`src/rtl/bus_pkg.sv`:
```
// Shared definitions for the system-bus arbiter: bus widths, response codes,
// arbiter FSM states and a burst-length helper.
// No ports; imported by bus_master_arbiter and its sub-modules.
package bus_pkg;

    localparam int AW  = 30;        // word address width
    localparam int DW  = 32;        // data width
    localparam int BEW = DW / 8;    // byte-enable width
    localparam int BCW = 5;         // burstcount width

    typedef enum logic [1:0] {
        OKAY      = 2'b00,
        SLVERR    = 2'b10,
        DECODEERR = 2'b11
    } resp_t;

    typedef enum logic [1:0] {
        IDLE,
        CMD,
        RESP,
        REPORT
    } arb_state_t;

    // A burstcount of zero is issued as a single beat.
    function automatic logic [BCW-1:0] norm_burst(input logic [BCW-1:0] bc);
        return (bc == '0) ? BCW'(1) : bc;
    endfunction

endpackage

```
`src/rtl/bus_master_arbiter_rr_pick.sv`:
```
// Round-robin requester picker: first set bit of i_req scanning upward from
// i_last+1 (mod NM), wrapping so that i_last itself is considered last.
// Ports: i_req (request vector), i_last (previous grant) -> o_valid, o_idx.
module rr_pick #(
    parameter int NM = 3,
    parameter int LW = (NM > 1) ? $clog2(NM) : 1
) (
    input  logic [NM-1:0] i_req,
    input  logic [LW-1:0] i_last,
    output logic          o_valid,
    output logic [LW-1:0] o_idx
);

    int w_cand;

    // Scan from the farthest candidate to the nearest; the last hit wins,
    // which is the requester closest after i_last.
    always_comb begin
        o_valid = 1'b0;
        o_idx   = '0;
        w_cand  = 0;
        for (int off = NM; off >= 1; off--) begin
            w_cand = (int'(i_last) + off) % NM;
            if (i_req[LW'(w_cand)]) begin
                o_valid = 1'b1;
                o_idx   = LW'(w_cand);
            end
        end
    end

endmodule

```
`src/rtl/bus_master_arbiter.sv`:
```
// Round-robin Avalon-MM arbiter for NUM_MASTERS masters onto one system bus,
// with a per-transaction watchdog and bad-address reporting.
// Ports: m_* (per-master Avalon-MM slave side, packed by master index),
//        bus_*/s_* (shared Avalon-MM master side), badAddr/badAddrValid/badAddrAck
//        (interrupt controller capture handshake), clk, rst_n (sync, active-low).
// Latency: a command reaches the bus one cycle after it is first seen; one IDLE
// bubble separates transactions. Non-granted masters are held in waitrequest.
module bus_master_arbiter
    import bus_pkg::*;
#(
    parameter int NUM_MASTERS    = 3,
    parameter int TIMEOUT_CYCLES = 255
) (
    input  logic                         clk,
    input  logic                         rst_n,
    input  logic [NUM_MASTERS*AW-1:0]    m_address,
    input  logic [NUM_MASTERS*DW-1:0]    m_writedata,
    input  logic [NUM_MASTERS*BEW-1:0]   m_byteenable,
    input  logic [NUM_MASTERS*BCW-1:0]   m_burstcount,
    input  logic [NUM_MASTERS-1:0]       m_read,
    input  logic [NUM_MASTERS-1:0]       m_write,
    output logic [NUM_MASTERS-1:0]       m_waitrequest,
    output logic [DW-1:0]                m_readdata,
    output logic [NUM_MASTERS-1:0]       m_readdatavalid,
    output logic [NUM_MASTERS-1:0]       m_writeresponsevalid,
    output logic [1:0]                   m_response,
    output logic [AW-1:0]                bus_address,
    output logic [DW-1:0]                bus_writedata,
    output logic [BEW-1:0]               bus_byteenable,
    output logic [BCW-1:0]               bus_burstcount,
    output logic                         bus_read,
    output logic                         bus_write,
    input  logic                         s_waitrequest,
    input  logic [DW-1:0]                s_readdata,
    input  logic                         s_readdatavalid,
    input  logic                         s_writeresponsevalid,
    input  logic [1:0]                   s_response,
    output logic [31:0]                  badAddr,
    output logic                         badAddrValid,
    input  logic                         badAddrAck
);

    localparam int              GW         = (NUM_MASTERS > 1) ? $clog2(NUM_MASTERS) : 1;
    localparam logic [7:0]      TO_LIMIT   = 8'(TIMEOUT_CYCLES);
    localparam logic [GW-1:0]   LAST_RESET = GW'(NUM_MASTERS - 1);

    arb_state_t        r_state;
    arb_state_t        w_state_nxt;
    logic [GW-1:0]     r_grant;
    logic [GW-1:0]     r_last_grant;
    logic [AW-1:0]     r_addr;
    logic [BCW-1:0]    r_burst;
    logic [BCW-1:0]    r_beats_left;
    logic              r_is_write;
    logic [7:0]        r_timer;

    logic [NUM_MASTERS-1:0] w_req;
    logic                   w_pick_vld;
    logic [GW-1:0]          w_pick_idx;
    logic [AW-1:0]          w_p_addr;
    logic [BCW-1:0]         w_p_burst;
    logic                   w_p_read;
    logic [DW-1:0]          w_g_wdata;
    logic [BEW-1:0]         w_g_be;
    logic                   w_g_write;
    logic                   w_timeout;
    logic                   w_cmd_acc;
    logic                   w_resp_beat;
    logic                   w_last_beat;

    assign w_req = m_read | m_write;

    rr_pick #(
        .NM (NUM_MASTERS),
        .LW (GW)
    ) u_pick (
        .i_req   (w_req),
        .i_last  (r_last_grant),
        .o_valid (w_pick_vld),
        .o_idx   (w_pick_idx)
    );

    // Fields of the master being picked (IDLE) and of the granted master (CMD).
    assign w_p_addr  = m_address[int'(w_pick_idx) * AW +: AW];
    assign w_p_burst = m_burstcount[int'(w_pick_idx) * BCW +: BCW];
    assign w_p_read  = m_read[w_pick_idx];
    assign w_g_wdata = m_writedata[int'(r_grant) * DW +: DW];
    assign w_g_be    = m_byteenable[int'(r_grant) * BEW +: BEW];
    assign w_g_write = m_write[r_grant];

    assign w_timeout   = ((r_state == CMD) || (r_state == RESP)) && (r_timer == TO_LIMIT);
    // A write beat only counts when the master is actually presenting one;
    // masters may idle between beats of a write burst.
    assign w_cmd_acc   = (r_state == CMD) && !w_timeout && !s_waitrequest &&
                         (r_is_write ? w_g_write : 1'b1);
    assign w_resp_beat = (r_state == RESP) && !w_timeout &&
                         (r_is_write ? s_writeresponsevalid : s_readdatavalid);
    assign w_last_beat = (r_beats_left == BCW'(1));

    always_ff @(posedge clk) begin
        if (!rst_n) begin
            r_state      <= IDLE;
            r_grant      <= '0;
            r_last_grant <= LAST_RESET;
            r_addr       <= '0;
            r_burst      <= '0;
            r_beats_left <= '0;
            r_is_write   <= 1'b0;
            r_timer      <= '0;
        end else begin
            r_state <= w_state_nxt;
            case (r_state)
                IDLE: begin
                    if (w_pick_vld) begin
                        r_grant      <= w_pick_idx;
                        r_last_grant <= w_pick_idx;
                        r_addr       <= w_p_addr;
                        r_burst      <= norm_burst(w_p_burst);
                        r_beats_left <= norm_burst(w_p_burst);
                        // Read wins when both strobes are high.
                        r_is_write   <= !w_p_read;
                        r_timer      <= '0;
                    end
                end
                CMD, RESP: begin
                    if (w_cmd_acc || w_resp_beat) begin
                        r_timer <= '0;
                    end else if (!w_timeout) begin
                        r_timer <= r_timer + 8'd1;
                    end
                    // Writes count down beats in CMD, reads count down in RESP.
                    if ((w_cmd_acc && r_is_write) || (w_resp_beat && !r_is_write)) begin
                        r_beats_left <= r_beats_left - BCW'(1);
                    end
                end
                default: ;
            endcase
        end
    end

    always_comb begin
        w_state_nxt          = r_state;
        m_waitrequest        = '1;
        m_readdatavalid      = '0;
        m_writeresponsevalid = '0;
        m_readdata           = '0;
        m_response           = OKAY;
        bus_address          = '0;
        bus_writedata        = '0;
        bus_byteenable       = '0;
        bus_burstcount       = '0;
        bus_read             = 1'b0;
        bus_write            = 1'b0;
        badAddr              = '0;
        badAddrValid         = 1'b0;

        case (r_state)
            IDLE: begin
                if (w_pick_vld) begin
                    w_state_nxt = CMD;
                end
            end

            CMD, RESP: begin
                if (w_timeout) begin
                    // Abort: strobes stay low, the master gets one synthetic
                    // error beat with zero data.
                    m_response = DECODEERR;
                    if (r_is_write) begin
                        m_writeresponsevalid[r_grant] = 1'b1;
                    end else begin
                        m_readdatavalid[r_grant] = 1'b1;
                    end
                    w_state_nxt = REPORT;
                end else if (r_state == CMD) begin
                    bus_address    = r_addr;
                    bus_burstcount = r_burst;
                    bus_byteenable = w_g_be;
                    if (r_is_write) begin
                        bus_write     = w_g_write;
                        bus_writedata = w_g_wdata;
                    end else begin
                        bus_read = 1'b1;
                    end
                    m_waitrequest[r_grant] = s_waitrequest;
                    if (w_cmd_acc && (!r_is_write || w_last_beat)) begin
                        w_state_nxt = RESP;
                    end
                end else begin
                    m_readdata = s_readdata;
                    m_response = s_response;
                    if (r_is_write) begin
                        m_writeresponsevalid[r_grant] = s_writeresponsevalid;
                    end else begin
                        m_readdatavalid[r_grant] = s_readdatavalid;
                    end
                    if (w_resp_beat && (r_is_write || w_last_beat)) begin
                        w_state_nxt = (s_response != OKAY) ? REPORT : IDLE;
                    end
                end
            end

            REPORT: begin
                badAddr      = {r_addr, 2'b00};
                badAddrValid = 1'b1;
                if (badAddrAck) begin
                    w_state_nxt = IDLE;
                end
            end

            default: begin
                w_state_nxt = IDLE;
            end
        endcase
    end

endmodule

```
`config.mk`:
```
export PLATFORM = ihp-sg13g2
export DESIGN_NAME = bus_master_arbiter
export DESIGN_NICKNAME = d
export VERILOG_FILES = /design/src/rtl/bus_pkg.sv /design/src/rtl/bus_master_arbiter_rr_pick.sv /design/src/rtl/bus_master_arbiter.sv
export SDC_FILE = /design/constraint.sdc
export NUM_CORES = 1
export LEC_CHECK = 0
export BUFFER_PORTS_ARGS = -buffer_cell sg13g2_buf_2
export CAP_MARGIN = 20
export CORE_MARGIN = 20
export CORE_UTILIZATION = 40
export DETAILED_ROUTE_END_ITERATION = 10
export PLACE_DENSITY_LB_ADDON = 0.1
export SLEW_MARGIN = 20
export SYNTH_ARGS = -nofsm -noshare
export SYNTH_HDL_FRONTEND = slang
export SYNTH_SLANG_ARGS = --single-unit
```
`constraint.sdc`:
```
create_clock -name clk -period 1.4 [get_ports clk]
set_input_delay 0.07 -clock clk [delete_from_list [all_inputs] [get_ports clk]]
set_output_delay 0.07 -clock clk [all_outputs]
set_load 0.01 [all_outputs]
```
`ihp-sg13g2_excerpts/config.mk`:
```
# Excerpt of ihp-sg13g2/config.mk
# The design's config.mk overrides what is set with ?=.
export DONT_USE_CELLS += \
sg13g2_lgcp_1 \
sg13g2_sighold \
sg13g2_slgcp_1 \
sg13g2_dfrbp_2
export MIN_ROUTING_LAYER    ?= Metal2
export MAX_ROUTING_LAYER    ?= Metal5
```
`ihp-sg13g2_excerpts/tech.lef`:
```
# Excerpt of ihp-sg13g2/lef/sg13g2_tech.lef
LAYER Metal2
  TYPE ROUTING ;
  DIRECTION VERTICAL ;
  PITCH 0.48 ;
  WIDTH 0.20 ;
END Metal2
LAYER Metal3
  TYPE ROUTING ;
  DIRECTION HORIZONTAL ;
  PITCH 0.42 ;
  WIDTH 0.20 ;
END Metal3
LAYER Metal4
  TYPE ROUTING ;
  DIRECTION VERTICAL ;
  PITCH 0.48 ;
  WIDTH 0.20 ;
END Metal4
LAYER Metal5
  TYPE ROUTING ;
  DIRECTION HORIZONTAL ;
  PITCH 0.42 ;
  WIDTH 0.20 ;
END Metal5
# Excerpt of ihp-sg13g2/lef/sg13g2_stdcell.lef
SITE CoreSite
  CLASS CORE ;
  SIZE 0.48 BY 3.78 ;
END CoreSite
```
`ihp-sg13g2_excerpts/setRC.tcl`:
```
# Excerpt of ihp-sg13g2/setRC.tcl
# kohm/um and pF/um, for estimates until the routed wires are extracted.
set_layer_rc -layer Metal2 -resistance 2.53519E-03 -capacitance 1.69121E-04
set_layer_rc -layer Metal3 -resistance 1.54329E-03 -capacitance 1.82832E-04
set_layer_rc -layer Metal4 -resistance 6.31424E-04 -capacitance 1.66454E-04
set_layer_rc -layer Metal5 -resistance 6.84051E-04 -capacitance 8.57431E-05
set_wire_rc -signal -resistance 2.07259E-03 -capacitance 1.73072E-04
set_wire_rc -clock -resistance 2.48603E-03 -capacitance 1.44812E-04
```
`ihp-sg13g2_excerpts/cells.lib`:
```
/* Excerpt of the cell library that the flow read, with its values unchanged. Cells: for some kinds
   of gate, the type with the most total area after synthesis of the first run. It also covers part
   of the worst setup path after layout of the first run. Delay tables are given for some arcs of
   that path, cut to the rows and columns near its slews and loads. The other tables are samples,
   cut to their first index points. Everything else is left out. */
/* ihp-sg13g2/lib/sg13g2_stdcell_typ_1p20V_25C.lib */
library (sg13g2_stdcell_typ_1p20V_25C) {
  delay_model : table_lookup;
  capacitive_load_unit (1,pf);
  leakage_power_unit : "1pW";
  time_unit : "1ns";
  voltage_unit : "1V";
  input_threshold_pct_fall : 50;
  input_threshold_pct_rise : 50;
  nom_temperature : 25;
  nom_voltage : 1.2;
  output_threshold_pct_fall : 50;
  output_threshold_pct_rise : 50;
  slew_lower_threshold_pct_fall : 20;
  slew_lower_threshold_pct_rise : 20;
  slew_upper_threshold_pct_fall : 80;
  slew_upper_threshold_pct_rise : 80;
  operating_conditions (sg13g2_stdcell_typ_1p20V_25C) {
    process : 1;
    temperature : 25;
    voltage : 1.2;
  }
  lu_table_template (TIMING_DELAY_7x7ds1) {
    variable_1 : input_net_transition;
    variable_2 : total_output_net_capacitance;
  }
  power_lut_template (passive_POWER_7x1ds1) {
    variable_1 : input_transition_time;
  }
  cell (sg13g2_a22oi_1) {
    area : 10.8486;
    cell_leakage_power : 138.865;
    pin (Y) {
      direction : "output";
      function : "!((A1*A2)+(B1*B2))";
      max_capacitance : 0.3;
    }
    pin (A1) {
      direction : "input";
      capacitance : 0.00310361;
    }
    pin (A2) {
      direction : "input";
      capacitance : 0.00309569;
    }
    pin (B1) {
      direction : "input";
      capacitance : 0.00303787;
    }
    pin (B2) {
      direction : "input";
      capacitance : 0.00301539;
    }
  }
  cell (sg13g2_and2_1) {
    area : 9.072;
    cell_leakage_power : 137.61;
    pin (X) {
      direction : "output";
      function : "(A*B)";
      max_capacitance : 0.3;
    }
    pin (A) {
      direction : "input";
      capacitance : 0.00254256;
    }
    pin (B) {
      direction : "input";
      capacitance : 0.00253612;
    }
  }
  cell (sg13g2_buf_2) {
    area : 9.072;
    pin (X) {
      direction : "output";
      function : "A";
      max_capacitance : 0.6;
      timing () {
        related_pin : "A";
        timing_sense : positive_unate;
        timing_type : combinational;
        cell_fall (TIMING_DELAY_7x7ds1) {
          index_1 ("0.0186, 0.0966");
          index_2 ("0.001, 0.0468");
          values ( \
            "0.0610477, 0.122568", \
            "0.0973287, 0.160149" \
          );
        }
      }
    }
    pin (A) {
      direction : "input";
      capacitance : 0.00261926;
    }
  }
  cell (sg13g2_dfrbpq_1) {
    area : 48.9888;
    cell_leakage_power : 510.516;
    pin (Q) {
      direction : "output";
      function : "IQ";
      max_capacitance : 0.3;
    }
    pin (CLK) {
      direction : "input";
      capacitance : 0.00276968;
      internal_power () {
        rise_power (passive_POWER_7x1ds1) {
          index_1 ("0.0186, 0.0966");
          values ( \
            "0.0110468, 0.0106605" \
          );
        }
      }
    }
    pin (D) {
      direction : "input";
      capacitance : 0.00141962;
    }
    pin (RESET_B) {
      direction : "input";
      capacitance : 0.00508666;
    }
    ff (IQ,IQN) {
      clear : "RESET_B'";
      clocked_on : "CLK";
      next_state : "D";
    }
  }
  cell (sg13g2_mux2_1) {
    area : 18.144;
    cell_leakage_power : 246.339;
    pin (X) {
      direction : "output";
      function : "(!S*A0)+(S*A1)";
      max_capacitance : 0.3;
    }
    pin (A0) {
      direction : "input";
      capacitance : 0.00278055;
    }
    pin (A1) {
      direction : "input";
      capacitance : 0.00288461;
    }
    pin (S) {
      direction : "input";
      capacitance : 0.00505031;
    }
  }
  cell (sg13g2_nand3_1) {
    area : 9.072;
    pin (Y) {
      direction : "output";
      function : "!(A*B*C)";
      max_capacitance : 0.3;
      timing () {
        related_pin : "C";
        timing_sense : negative_unate;
        timing_type : combinational;
        cell_rise (TIMING_DELAY_7x7ds1) {
          index_1 ("0.0186, 0.0966");
          index_2 ("0.001, 0.0234");
          values ( \
            "0.0313866, 0.0958941", \
            "0.0617536, 0.139592" \
          );
        }
      }
    }
    pin (A) {
      direction : "input";
      capacitance : 0.00287977;
    }
    pin (B) {
      direction : "input";
      capacitance : 0.00300949;
    }
    pin (C) {
      direction : "input";
      capacitance : 0.00297917;
    }
  }
  cell (sg13g2_nor2_1) {
    area : 7.2576;
    pin (Y) {
      direction : "output";
      function : "!(A+B)";
      max_capacitance : 0.3;
      timing () {
        related_pin : "A";
        timing_sense : negative_unate;
        timing_type : combinational;
        cell_fall (TIMING_DELAY_7x7ds1) {
          index_1 ("0.0186, 0.0966, 0.174");
          index_2 ("0.001, 0.0234, 0.039");
          values ( \
            "0.025147, 0.0766595, 0.111257", \
            "0.0514367, 0.123247, 0.160424", \
            "0.0665129, 0.158645, 0.202051" \
          );
        }
      }
    }
    pin (A) {
      direction : "input";
      capacitance : 0.00304068;
    }
    pin (B) {
      direction : "input";
      capacitance : 0.00291906;
    }
  }
  cell (sg13g2_or2_2) {
    area : 10.8864;
    pin (X) {
      direction : "output";
      function : "(A+B)";
      max_capacitance : 0.6;
      timing () {
        related_pin : "B";
        timing_sense : positive_unate;
        timing_type : combinational;
        cell_fall (TIMING_DELAY_7x7ds1) {
          index_1 ("0.0186, 0.0966");
          index_2 ("0.001, 0.0468, 0.078");
          values ( \
            "0.114227, 0.192783, 0.230313", \
            "0.148559, 0.22736, 0.2652" \
          );
        }
      }
    }
    pin (A) {
      direction : "input";
      capacitance : 0.00245609;
    }
    pin (B) {
      direction : "input";
      capacitance : 0.00228363;
    }
  }
}
```
# [The excerpt's cells in the synthesized netlist of the first run]
[synth_cell_usage] cell="dfrbpq_1" count=54 total_area_um2=2645.4
[synth_cell_usage] cell="and2_1" count=111 total_area_um2=1007.0
[synth_cell_usage] cell="a22oi_1" count=77 total_area_um2=835.3
[synth_cell_usage] cell="mux2_1" count=40 total_area_um2=725.8
[synth_cell_usage] cell="nor2_1" count=92 total_area_um2=667.7
[synth_cell_usage] cell="nand3_1" count=38 total_area_um2=344.7
[synth_cell_usage] cell="buf_2" count=7 total_area_um2=63.5
[synth_cell_usage] cell="types not in the excerpt (26)" count=339 total_area_um2=2890.3
[synth_cell_usage] cell="total" count=758 total_area_um2=9179.8

# [Cell delays on the worst setup path of the routed design of the first run]
# Loads are pin plus wire capacitance. Wire resistance can move a delay away from a plain table lookup.
[layout_path_start] path_kind="reg-to-output" launch_clock_arrival_ns=0.1684
[layout_path_arcs] cell="dfrbpq_2" arc="CLK -> Q" edges="rise -> rise" wire_delay_in_ns=0.0000 input_slew_ns=0.0283 fanout=3 load_cap_pF=0.0133 arc_delay_ns=0.1914 out_arrival_ns=0.3598
[layout_path_arcs] cell="nand4_1" arc="D -> Y" edges="rise -> fall" wire_delay_in_ns=0.0002 input_slew_ns=0.0405 fanout=1 load_cap_pF=0.0032 arc_delay_ns=0.1077 out_arrival_ns=0.4677
[layout_path_arcs] cell="buf_2" arc="A -> X" edges="fall -> fall" wire_delay_in_ns=0.0000 input_slew_ns=0.0774 fanout=3 load_cap_pF=0.0144 arc_delay_ns=0.1065 out_arrival_ns=0.5742
[layout_path_arcs] cell="or2_2" arc="B -> X" edges="fall -> fall" wire_delay_in_ns=0.0003 input_slew_ns=0.0355 fanout=3 load_cap_pF=0.0169 arc_delay_ns=0.1489 out_arrival_ns=0.7234
[layout_path_arcs] cell="buf_8" arc="A -> X" edges="fall -> fall" wire_delay_in_ns=0.0001 input_slew_ns=0.0532 fanout=3 load_cap_pF=0.0198 arc_delay_ns=0.0861 out_arrival_ns=0.8096
[layout_path_arcs] cell="nand3_1" arc="C -> Y" edges="fall -> rise" wire_delay_in_ns=0.0003 input_slew_ns=0.0239 fanout=1 load_cap_pF=0.0061 arc_delay_ns=0.0483 out_arrival_ns=0.8582
[layout_path_arcs] cell="buf_4" arc="A -> X" edges="rise -> rise" wire_delay_in_ns=0.0001 input_slew_ns=0.0498 fanout=3 load_cap_pF=0.0361 arc_delay_ns=0.1156 out_arrival_ns=0.9739
[layout_path_arcs] cell="buf_16" arc="A -> X" edges="rise -> rise" wire_delay_in_ns=0.0016 input_slew_ns=0.0518 fanout=8 load_cap_pF=0.0657 arc_delay_ns=0.0844 out_arrival_ns=1.0599
[layout_path_arcs] cell="buf_8" arc="A -> X" edges="rise -> rise" wire_delay_in_ns=0.0015 input_slew_ns=0.0306 fanout=7 load_cap_pF=0.0332 arc_delay_ns=0.0742 out_arrival_ns=1.1357
[layout_path_arcs] cell="nor2_1" arc="A -> Y" edges="rise -> fall" wire_delay_in_ns=0.0002 input_slew_ns=0.0295 fanout=1 load_cap_pF=0.0069 arc_delay_ns=0.0431 out_arrival_ns=1.1790
[layout_path_arcs] cell="buf_2" arc="A -> X" edges="fall -> fall" wire_delay_in_ns=0.0001 input_slew_ns=0.0408 fanout=1 load_cap_pF=0.0262 arc_delay_ns=0.1048 out_arrival_ns=1.2839
[layout_capture] arrival_time_ns=1.2852 required_ns=1.3300 slack_ns=0.0448

==> metrics.yaml, run 1 <==
syn_area_per_cell_um2: 12.1
dp.cells: 1263
ys_ff_latch: 54
cp.required_ps: 1330
synth.top_cell.area_share: 0.288
place_congestion: 0.684
wl_mm: 36.0
max-cap-violations: 0
hold_class: "primary input to register"
yosysTopAreaCell: "dfrbpq_1"
cts_tree: "built"
grt_pass1_vias: 6807
core_mm2: 0.0223
grt_max_degree: 9
areaGrowthSynthToFinish_pct: 57.3
drc: 0
start_util: 0.412
ant_nets: 0
p_leak_nw: 573
rrSetupSlack_ps: 60
final_hold_viol_count: 0
fin_crit_sh: 0.968
hp-start: "rst_n"
relSlewSlack: 0.888
synth-main-ff-cell: "dfrbpq_1"
grt_pass1_wl_mm: 50.7
seqCellArea_mm2: 0.00266
synth_common_cells: "and2_1 (111), nor2_1 (92), a22oi_1 (77)"
final_util: 0.648
clk_latency_ps: 180
r2r-start: "r_timer[5]$_SDFFE_PN0P_"
synth_cell_type_count: 33
drtIter0Drc: 389
hold_depth: 3
multiInputGateArea_mm2: 0.00581
vias_per_cell: 5.30
min_period_ps: 1360
ios: 408
yosysSeqAreaShare: 0.288
cp_max_fo: 8
tightest_slew_ps: 282
ff2ff_path_depth: 10
clock.fmax_mhz: 738
fp.dieH_um: 192
cp.arrival_ps: 1290
drive_above_1_share: 0.385
dp_hpwl_mm: 31.5
dieArea_mm2: 0.0367
setup_tns_ps: 0
worstReg2RegEnd: "r_beats_left[2]$_SDFFE_PN0P_"
drt_first_pass_iters: 5
cts_buffers: 9
setup_violations: 0
fin_nets: 1555
report.final.slew_viol_count: 0
yosys-top-cells-area: "dfrbpq_1 (29%), and2_1 (11%), a22oi_1 (9.1%)"
grtUsageTotal: 0.124
whs_ps: 118
syn-instance-count: 758
critPathLaunchType: "register"
clk_pin_slew_ps: 30
cts_htree_levels: 3
root_buffer: "buf_8"
end_kind: "output pin"
taps: 0
fp-row-count: 39
die_w_um: 192
num_vias: 6864
clock_skew_ps: 6.95
yosys_warnings: 1
crit_type: "register to output pin"
overflow: 0
ir_worst_vdd_mv: 9.62
status: "finished clean"
fin_cells: 1296
avgRoutedWirePerCell_um: 27.8
min_to: "r_beats_left[1]$_SDFFE_PN0P_"
p_per_area_mw_per_mm2: 623
fanout_violations: 0
synth_area_mm2: 0.00918
clockBufferDepth: 2
cts_hold_buf: 0
antenna_found_initial: 0
clock-sinks: 54
synth.most_common_cell: "and2_1"
fillers: 1301
grt_setup_unrepaired: "yes"
antennaDiodeCount: 0
port_buffers: 405
worst max path at each step:
stage / from / endpoint / slack (ps) / cells after the start
finish: r_timer[5]$_SDFFE_PN0P_ / bus_writedata[24] / 40 / 10
global route: r_timer[2]$_SDFFE_PN0P_ / bus_writedata[24] / -50 / 9
CTS: r_timer[7]$_SDFFE_PN0P_ / bus_writedata[24] / 0.5 / 9
detailed placement: r_state[0]$_SDFFE_PN0P_ / r_timer[5]$_SDFFE_PN0P_ / 50 / 7
global placement: r_state[0]$_SDFFE_PN0P_ / r_timer[0]$_SDFFE_PN0P_ / 50 / 7
floorplan: r_timer[0]$_SDFFE_PN0P_ / r_state[0]$_SDFFE_PN0P_ / 70 / 9
stage by stage:
| step | area [um2] | power (mW) | setup slack (ps) |
|---|---|---|---|
| detailed placement | 13700 | 7.78 | 53.1 |
| CTS | 14100 | 8.71 | 0.479 |
| finish | 14400 | 9.00 | 44.8 |
| global route | 14400 | 9.61 | -47.4 |
| global placement | 13700 | 7.73 | 53.3 |
| floorplan | 9570 | 5.92 | 67.1 |
power by group:
part           internal [mW]  switching, mW
logic                   2.38           2.65
clock network          0.478          0.389
registers               2.82          0.277
placed cells by master (no fill, tap or decap), types with 36 or more instances in the layout:
| cell | count |
|---|---|
| nor2_1 | 81 |
| and2_1 | 111 |
| buf_2 | 440 |
| a21oi_1 | 56 |
| inv_1 | 42 |
| nand2b_1 | 36 |
| buf_1 | 82 |
| tiehi | 54 |
| a22oi_1 | 77 |
| mux2_1 | 40 |
| nand3_1 | 38 |
| dfrbpq_1 | 48 |
| nand2_1 | 55 |
registers in the layout, summed over array words and instances (netlist names):
signal        flops
r_addr           30
r_timer           8
r_beats_left      5
r_burst           5
r_grant           2
r_state           2
r_is_write        1
r_last_grant      1
cell families (layout without fill, tap and decap cells):
group / count (synthesis) / in the layout / synth area share
flip-flops: 54 / 54 / 0.288
multiplexers: 40 / 40 / 0.0791
XOR/XNOR: 7 / 7 / 0.0111
buffers and inverters: 113 / 597 / 0.0860
AND/OR/NAND/NOR: 379 / 379 / 0.353
other: 2 / 56 / 0.00158
AO/OA/AOI/OAI: 163 / 163 / 0.181
layout make-up:
cell class / instances / share of cell area
Multi-Input combinational cell: 589 / 0.402
Timing Repair Buffer: 545 / 0.355
Sequential cell: 54 / 0.184
Tie cell: 56 / 0.0281
Inverter: 41 / 0.0156
Clock buffer: 9 / 0.0147
Clock inverter: 2 / 0.000754
routing by layer:
layer	vias up	routed length (um)	global-route usage	part of all wire
Metal5	-	7	0	0.00019
Metal3	165	17800	0.215	0.50
Metal4	2	1130	0.00197	0.031
Metal1	3633	-	-	-
Metal2	3064	17000	0.287	0.47
critical path, cell delays in order (launching register included):
cell and delay, ps:
dfrbpq_2 190, nand4_1 110, buf_2 110, or2_2 150, buf_8 90, nand3_1 50
buf_4 120, buf_16 80, buf_8 70, nor2_1 40, buf_2 100
what timing repair did:
item	4_1_cts	5_1_grt
setup endpoints to repair	76	123
resized for setup	11	54
endpoints found under the hold margin	0	0
pin swaps	8	25
setup buffers	15	10
No activity file was read; power rests on OpenSTA's default activity.
==> run 2, diff against run 1 <==
==> constraint.sdc (replaced) <==
create_clock -name clk -period 1.55 [get_ports clk]
set_input_delay 0.0775 -clock clk [delete_from_list [all_inputs] [get_ports clk]]
set_output_delay 0.0775 -clock clk [all_outputs]
set_load 0.01 [all_outputs]
==> metrics.yaml, run 2 (synthesis gave the netlist of run 1 again) <==
status: "finished clean"
root_buffer: "buf_8"
place_congestion: 0.671  # -1.8%
cts_htree_levels: 3  # unchanged
tightest_slew_ps: 366  # +83.5 ps
avgRoutedWirePerCell_um: 28.0  # +0.77%
wl_mm: 35.5  # -1.5%
ir_worst_vdd_mv: 11.0  # +14%
critPathLaunchType: "register"
crit_path_max_incr_delay_ps: 240  # +50 ps
dp.cells: 1253  # -0.79%
fanout_violations: 0  # unchanged
p_leak_nw: 596  # +4.1%
slowest_stage: "dfrbpq_1"
fin_crit_sh: 0.938
rrSetupSlack_ps: 150  # +90 ps
grtUsageTotal: 0.124  # -0.000188
end_kind: "output pin"
grt_pass1_wl_mm: 50.1  # -1.2%
crit_buf_inv: 5  # -1
drtIter0Drc: 337  # -13%
fp.dieH_um: 192  # unchanged
setup_violations: 0  # unchanged
hold_depth: 3  # unchanged
core_mm2: 0.0223  # unchanged
clockBufferDepth: 2  # unchanged
antenna_found_initial: 0  # unchanged
overflow: 0  # unchanged
most-common-layout-cells: "buf_2 (420), and2_1 (110), nor2_1 (90)"
fin_cells: 1267  # -2.2%
top_regs: "r_addr (30), r_timer (8)"
areaGrowthSynthToFinish_pct: 52.5
max-cap-violations: 0  # unchanged
grt_pass1_vias: 6646  # -2.4%
p_per_area_mw_per_mm2: 566  # -9.1%
relSlewSlack: 0.854  # -0.0333
antennaDiodeCount: 0  # unchanged
die_w_um: 192  # unchanged
ff2ff_path_depth: 8  # -2
start_util: 0.412  # unchanged
cp_max_fo: 7  # -1
dp_hpwl_mm: 31.5  # -0.19%
ant_nets: 0  # unchanged
final_util: 0.628  # -0.0197
hold_class: "primary input to register"
ios: 408  # unchanged
final_common_cell: "buf_2"
path_depth: 7  # -3
dieArea_mm2: 0.0367  # unchanged
clk_pin_slew_ps: 30  # about the same
drt_first_pass_iters: 4  # -1
grt_max_degree: 9  # unchanged
critPathTopFamily: "buffers and inverters"
final_hold_viol_count: 0  # unchanged
clock_skew_ps: 2.88  # -4.07 ps
report.final.slew_viol_count: 0  # unchanged
drive_above_1_share: 0.360  # -0.0251
clock-sinks: 54  # unchanged
drc: 0  # unchanged
taps: 0  # unchanged
fillers: 1321  # +1.5%
largest_reg_flops: 30  # unchanged
crit_type: "register to output pin"
fp-row-count: 39  # unchanged
cts_tree: "built"
min_period_ps: 1450
num_vias: 6713  # -2.2%
fin_nets: 1526  # -1.9%
cts_buffers: 9  # unchanged
clock.fmax_mhz: 688
cp.required_ps: 1470  # +140 ps
path_cells: "inv_1 > buf_2 > buf_1 > buf_1 > a22oi_1 > nor2_1 > buf_2"
cp.arrival_ps: 1380  # +90 ps
clk_latency_ps: 180  # about the same
port_buffers: 405  # unchanged
vias_per_cell: 5.30  # about the same
regMostFlops: "r_addr"
run 2: per-stage QoR:
step / instance area (um2) / setup TNS, ps / hold WS [ps] / total power, mW / setup slack [ps]
after CTS: 13900 / 0 / 116 / 7.88 / 2.95
after global routing: 14000 / -3.81 / 138 / 8.50 / -3.81
final: 14000 / 0 / 125 / 7.93 / 96.7
after detailed placement: 13700 / 0 / 281 / 7.10 / 97.3
after global placement: 13700 / 0 / 281 / 7.03 / 94.7
after floorplan: 9570 / 0 / 190 / 5.35 / 217
run 2: final timing paths:
path,endpoint,start
max,bus_writedata[31],r_grant[0]$_SDFFE_PN0P_
min,r_beats_left[1]$_SDFFE_PN0P_,rst_n
max reg2reg,r_beats_left[1]$_SDFFE_PN0P_,r_last_grant[1]$_SDFFE_PN1P_
min reg2reg,r_timer[7]$_SDFFE_PN0P_,r_timer[7]$_SDFFE_PN0P_
run 2: layout make-up:
| cell class | instances | area, um2 | area share |
|---|---|---|---|
| clock buffers | 9 | 212 | 0.0152 |
| flip-flops and latches | 54 | 2650 | 0.189 |
| multi-input cells | 589 | 5760 | 0.411 |
| repair buffers | 516 | 4750 | 0.339 |
| inverters | 41 | 223 | 0.0159 |
| clock inverters | 2 | 10.9 | 0.000777 |
| tie cells | 56 | 406 | 0.0290 |
run 2: tightest hold or removal path, delay by kind of cell:
kind                   cells  cell delay, ps
AOI/OAI and AO/OA          1              70
buffers and inverters      1              80
and+or+nand+nor            1              40
run 2: what timing repair did:
item / CTS / global route
setup endpoints to repair: 43 / 76
hold buffers: 0 / 0
pin swaps: 0 / 3
cloned: 0 / 0
gates resized for setup: 1 / 14
setup buffers: 1 / 2
run 2: routing by layer:
metal	track usage	vias up	wire length, um
Metal2	0.289	2983	17000
Metal5	0	-	0
Metal3	0.211	165	17400
Metal4	0.00356	0	1050
Metal1	-	3565	-
run 2: report_power, final:
part           internal [mW]  total (mW)  switching, mW
Sequential              2.55        2.83          0.284
Combinational           2.02        4.34           2.32
Clock                  0.431       0.757          0.325
Total                   5.00        7.93           2.93
==> run 3, diff against run 2 <==
--- a/config.mk
+++ b/config.mk
@@ -8,9 +8,10 @@
 export BUFFER_PORTS_ARGS = -buffer_cell sg13g2_buf_2
 export CAP_MARGIN = 20
 export CORE_MARGIN = 20
-export CORE_UTILIZATION = 40
+export CORE_UTILIZATION = 45
 export DETAILED_ROUTE_END_ITERATION = 10
 export PLACE_DENSITY_LB_ADDON = 0.1
+export REMOVE_ABC_BUFFERS = 1
 export SLEW_MARGIN = 20
 export SYNTH_ARGS = -nofsm -noshare
 export SYNTH_HDL_FRONTEND = slang
==> metrics.yaml, run 3 (synthesis gave the netlist of run 1 again) <==
ff2ff_path_depth: 10  # +2
critPathLaunchType: "register"
antennaDiodeCount: 0  # unchanged
p_per_area_mw_per_mm2: 556  # -1.8%
top_regs: "r_addr (30), r_timer (8)"
clockBufferDepth: 2  # unchanged
fin_crit_sh: 0.989  # +0.0511
vias_per_cell: 5.17  # -2.4%
core_mm2: 0.0199  # -11%
drt_first_pass_iters: 4  # unchanged
die_w_um: 183  # -4.5%
largest_reg_flops: 30  # unchanged
setup_ws_ps: 17.5  # -79.2 ps
fin_cells: 1278  # +0.87%
dp.cells: 1252  # -0.080%
clk_latency_ps: 180  # about the same
place_congestion: 0.676  # +0.73%
fp-row-count: 37  # -5.1%
final_util: 0.699  # +0.0711
total_power_mw: 7.75  # -2.2%
fanout_violations: 0  # unchanged
ant_nets: 0  # unchanged
fillers: 1109  # -16%
report.final.slew_viol_count: 0  # unchanged
num_vias: 6607  # -1.6%
areaGrowthSynthToFinish_pct: 51.9
grt_max_degree: 9  # unchanged
port_buffers: 405  # unchanged
hold_depth: 3  # unchanged
dieArea_mm2: 0.0334  # -8.8%
grt_pass1_vias: 6627  # -0.29%
tightest_slew_ps: 324  # -41.4 ps
clock_skew_ps: 4.48  # +1.60 ps
pre_cts_slack_ps: 59.4  # -37.9 ps
most-common-layout-cells: "buf_2 (436), and2_1 (111), nor2_1 (91)"
regMostFlops: "r_addr"
cp.required_ps: 1580  # +110 ps
dp_hpwl_mm: 29.4  # -6.6%
drive_above_1_share: 0.362  # +0.00160
final_common_cell: "buf_2"
grt_pass1_wl_mm: 47.6  # -5.0%
min_period_ps: 1530  # +79.2 ps
dpl_cell_area_mm2: 0.0135  # -1.1%
clk_pin_slew_ps: 30  # about the same
clock-sinks: 54  # unchanged
fp.dieH_um: 183  # -4.5%
postLayoutCellArea_mm2: 0.0139  # -0.43%
drc: 0  # unchanged
cts_hold_buf: 0  # unchanged
ios: 408  # unchanged
avgRoutedWirePerCell_um: 26.3  # -5.9%
overflow: 0  # unchanged
clock.fmax_mhz: 653  # -5.2%
cp.arrival_ps: 1560  # +180 ps
cts_tree: "built"
fin_nets: 1537  # +0.72%
end_kind: "register"
final_hold_viol_count: 0  # unchanged
cp_max_fo: 5  # -2
taps: 0  # unchanged
grtUsageTotal: 0.126  # +0.00190
rrSetupSlack_ps: 20  # -130 ps
seqCellArea_mm2: 0.00265  # +0.21%
drtIter0Drc: 285  # -15%
cts_buffers: 9  # unchanged
setup_violations: 0  # unchanged
max-cap-violations: 0  # unchanged
hold_class: "primary input to register"
start_util: 0.461  # +0.0486
antenna_found_initial: 0  # unchanged
wl_mm: 33.6  # -5.1%
root_buffer: "buf_8"
p_leak_nw: 449  # -25%
relSlewSlack: 0.871  # +0.0165
crit_type: "register to register"
multiInputGateArea_mm2: 0.00576  # about the same
cts_htree_levels: 3  # unchanged
ir_worst_vdd_mv: 6.95  # -37%
status: "finished clean"
==> run 3: cell types whose count changed in the layout (fill, tap and decap cells not counted), sizes merged <==
cell and change:
buf +11
==> run 3: critical path: stages (launching register included) <==
cell,delay (ps)
dfrbpq_2,210
nand4_1,180
buf_1,110
buf_1,70
buf_1,70
buf_1,70
o21ai_1,110
nor2_1,80
a221oi_1,210
o21ai_1,120
a221oi_1,180
==> run 3: timing repair <==
item / CTS / global route
endpoints found under the setup margin: 39 / 92
pin swaps: 3 / 7
setup buffers: 7 / 8
cloned: 0 / 0
gates resized for setup: 1 / 22
==> run 3: where the power goes <==
group          switching [mW]  total (mW)  internal [mW]
sequential              0.260        2.81           2.55
clock                   0.324       0.756          0.431
combinational            2.29        4.19           1.89
==> run 3: area by class of cell <==
cell class	instances	area share
clock buffer	9	0.0152
clock inverter	2	0.000781
inverter	41	0.0160
multi-input combinational	589	0.413
sequential	54	0.190
tie	56	0.0291
timing repair buffer	527	0.336
==> run 3: metrics by stage <==
step	setup TNS [ps]	hold slack, ps
after floorplan	-74930	190
after global placement	0	281
after detailed placement	0	289
after CTS	0	110
after global routing	-60.9	119
final	0	127
==> run 3: final timing paths <==
path,endpoint,startpoint
setup / recovery,r_state[0]$_SDFFE_PN0P_,r_timer[0]$_SDFFE_PN0P_
hold / removal,r_beats_left[1]$_SDFFE_PN0P_,rst_n
setup reg to reg,r_state[0]$_SDFFE_PN0P_,r_timer[0]$_SDFFE_PN0P_
hold reg to reg,r_timer[7]$_SDFFE_PN0P_,r_timer[7]$_SDFFE_PN0P_
==> run 3: per-layer routing <==
layer / vias up / share of wire / routed length, um / global-route usage
Metal4: 0 / 0.017 / 575 / 0.00162
Metal1: 3587 / - / - / -
Metal3: 111 / 0.51 / 17300 / 0.229
Metal2: 2909 / 0.47 / 15800 / 0.277
Metal5: - / 0 / 0 / 0
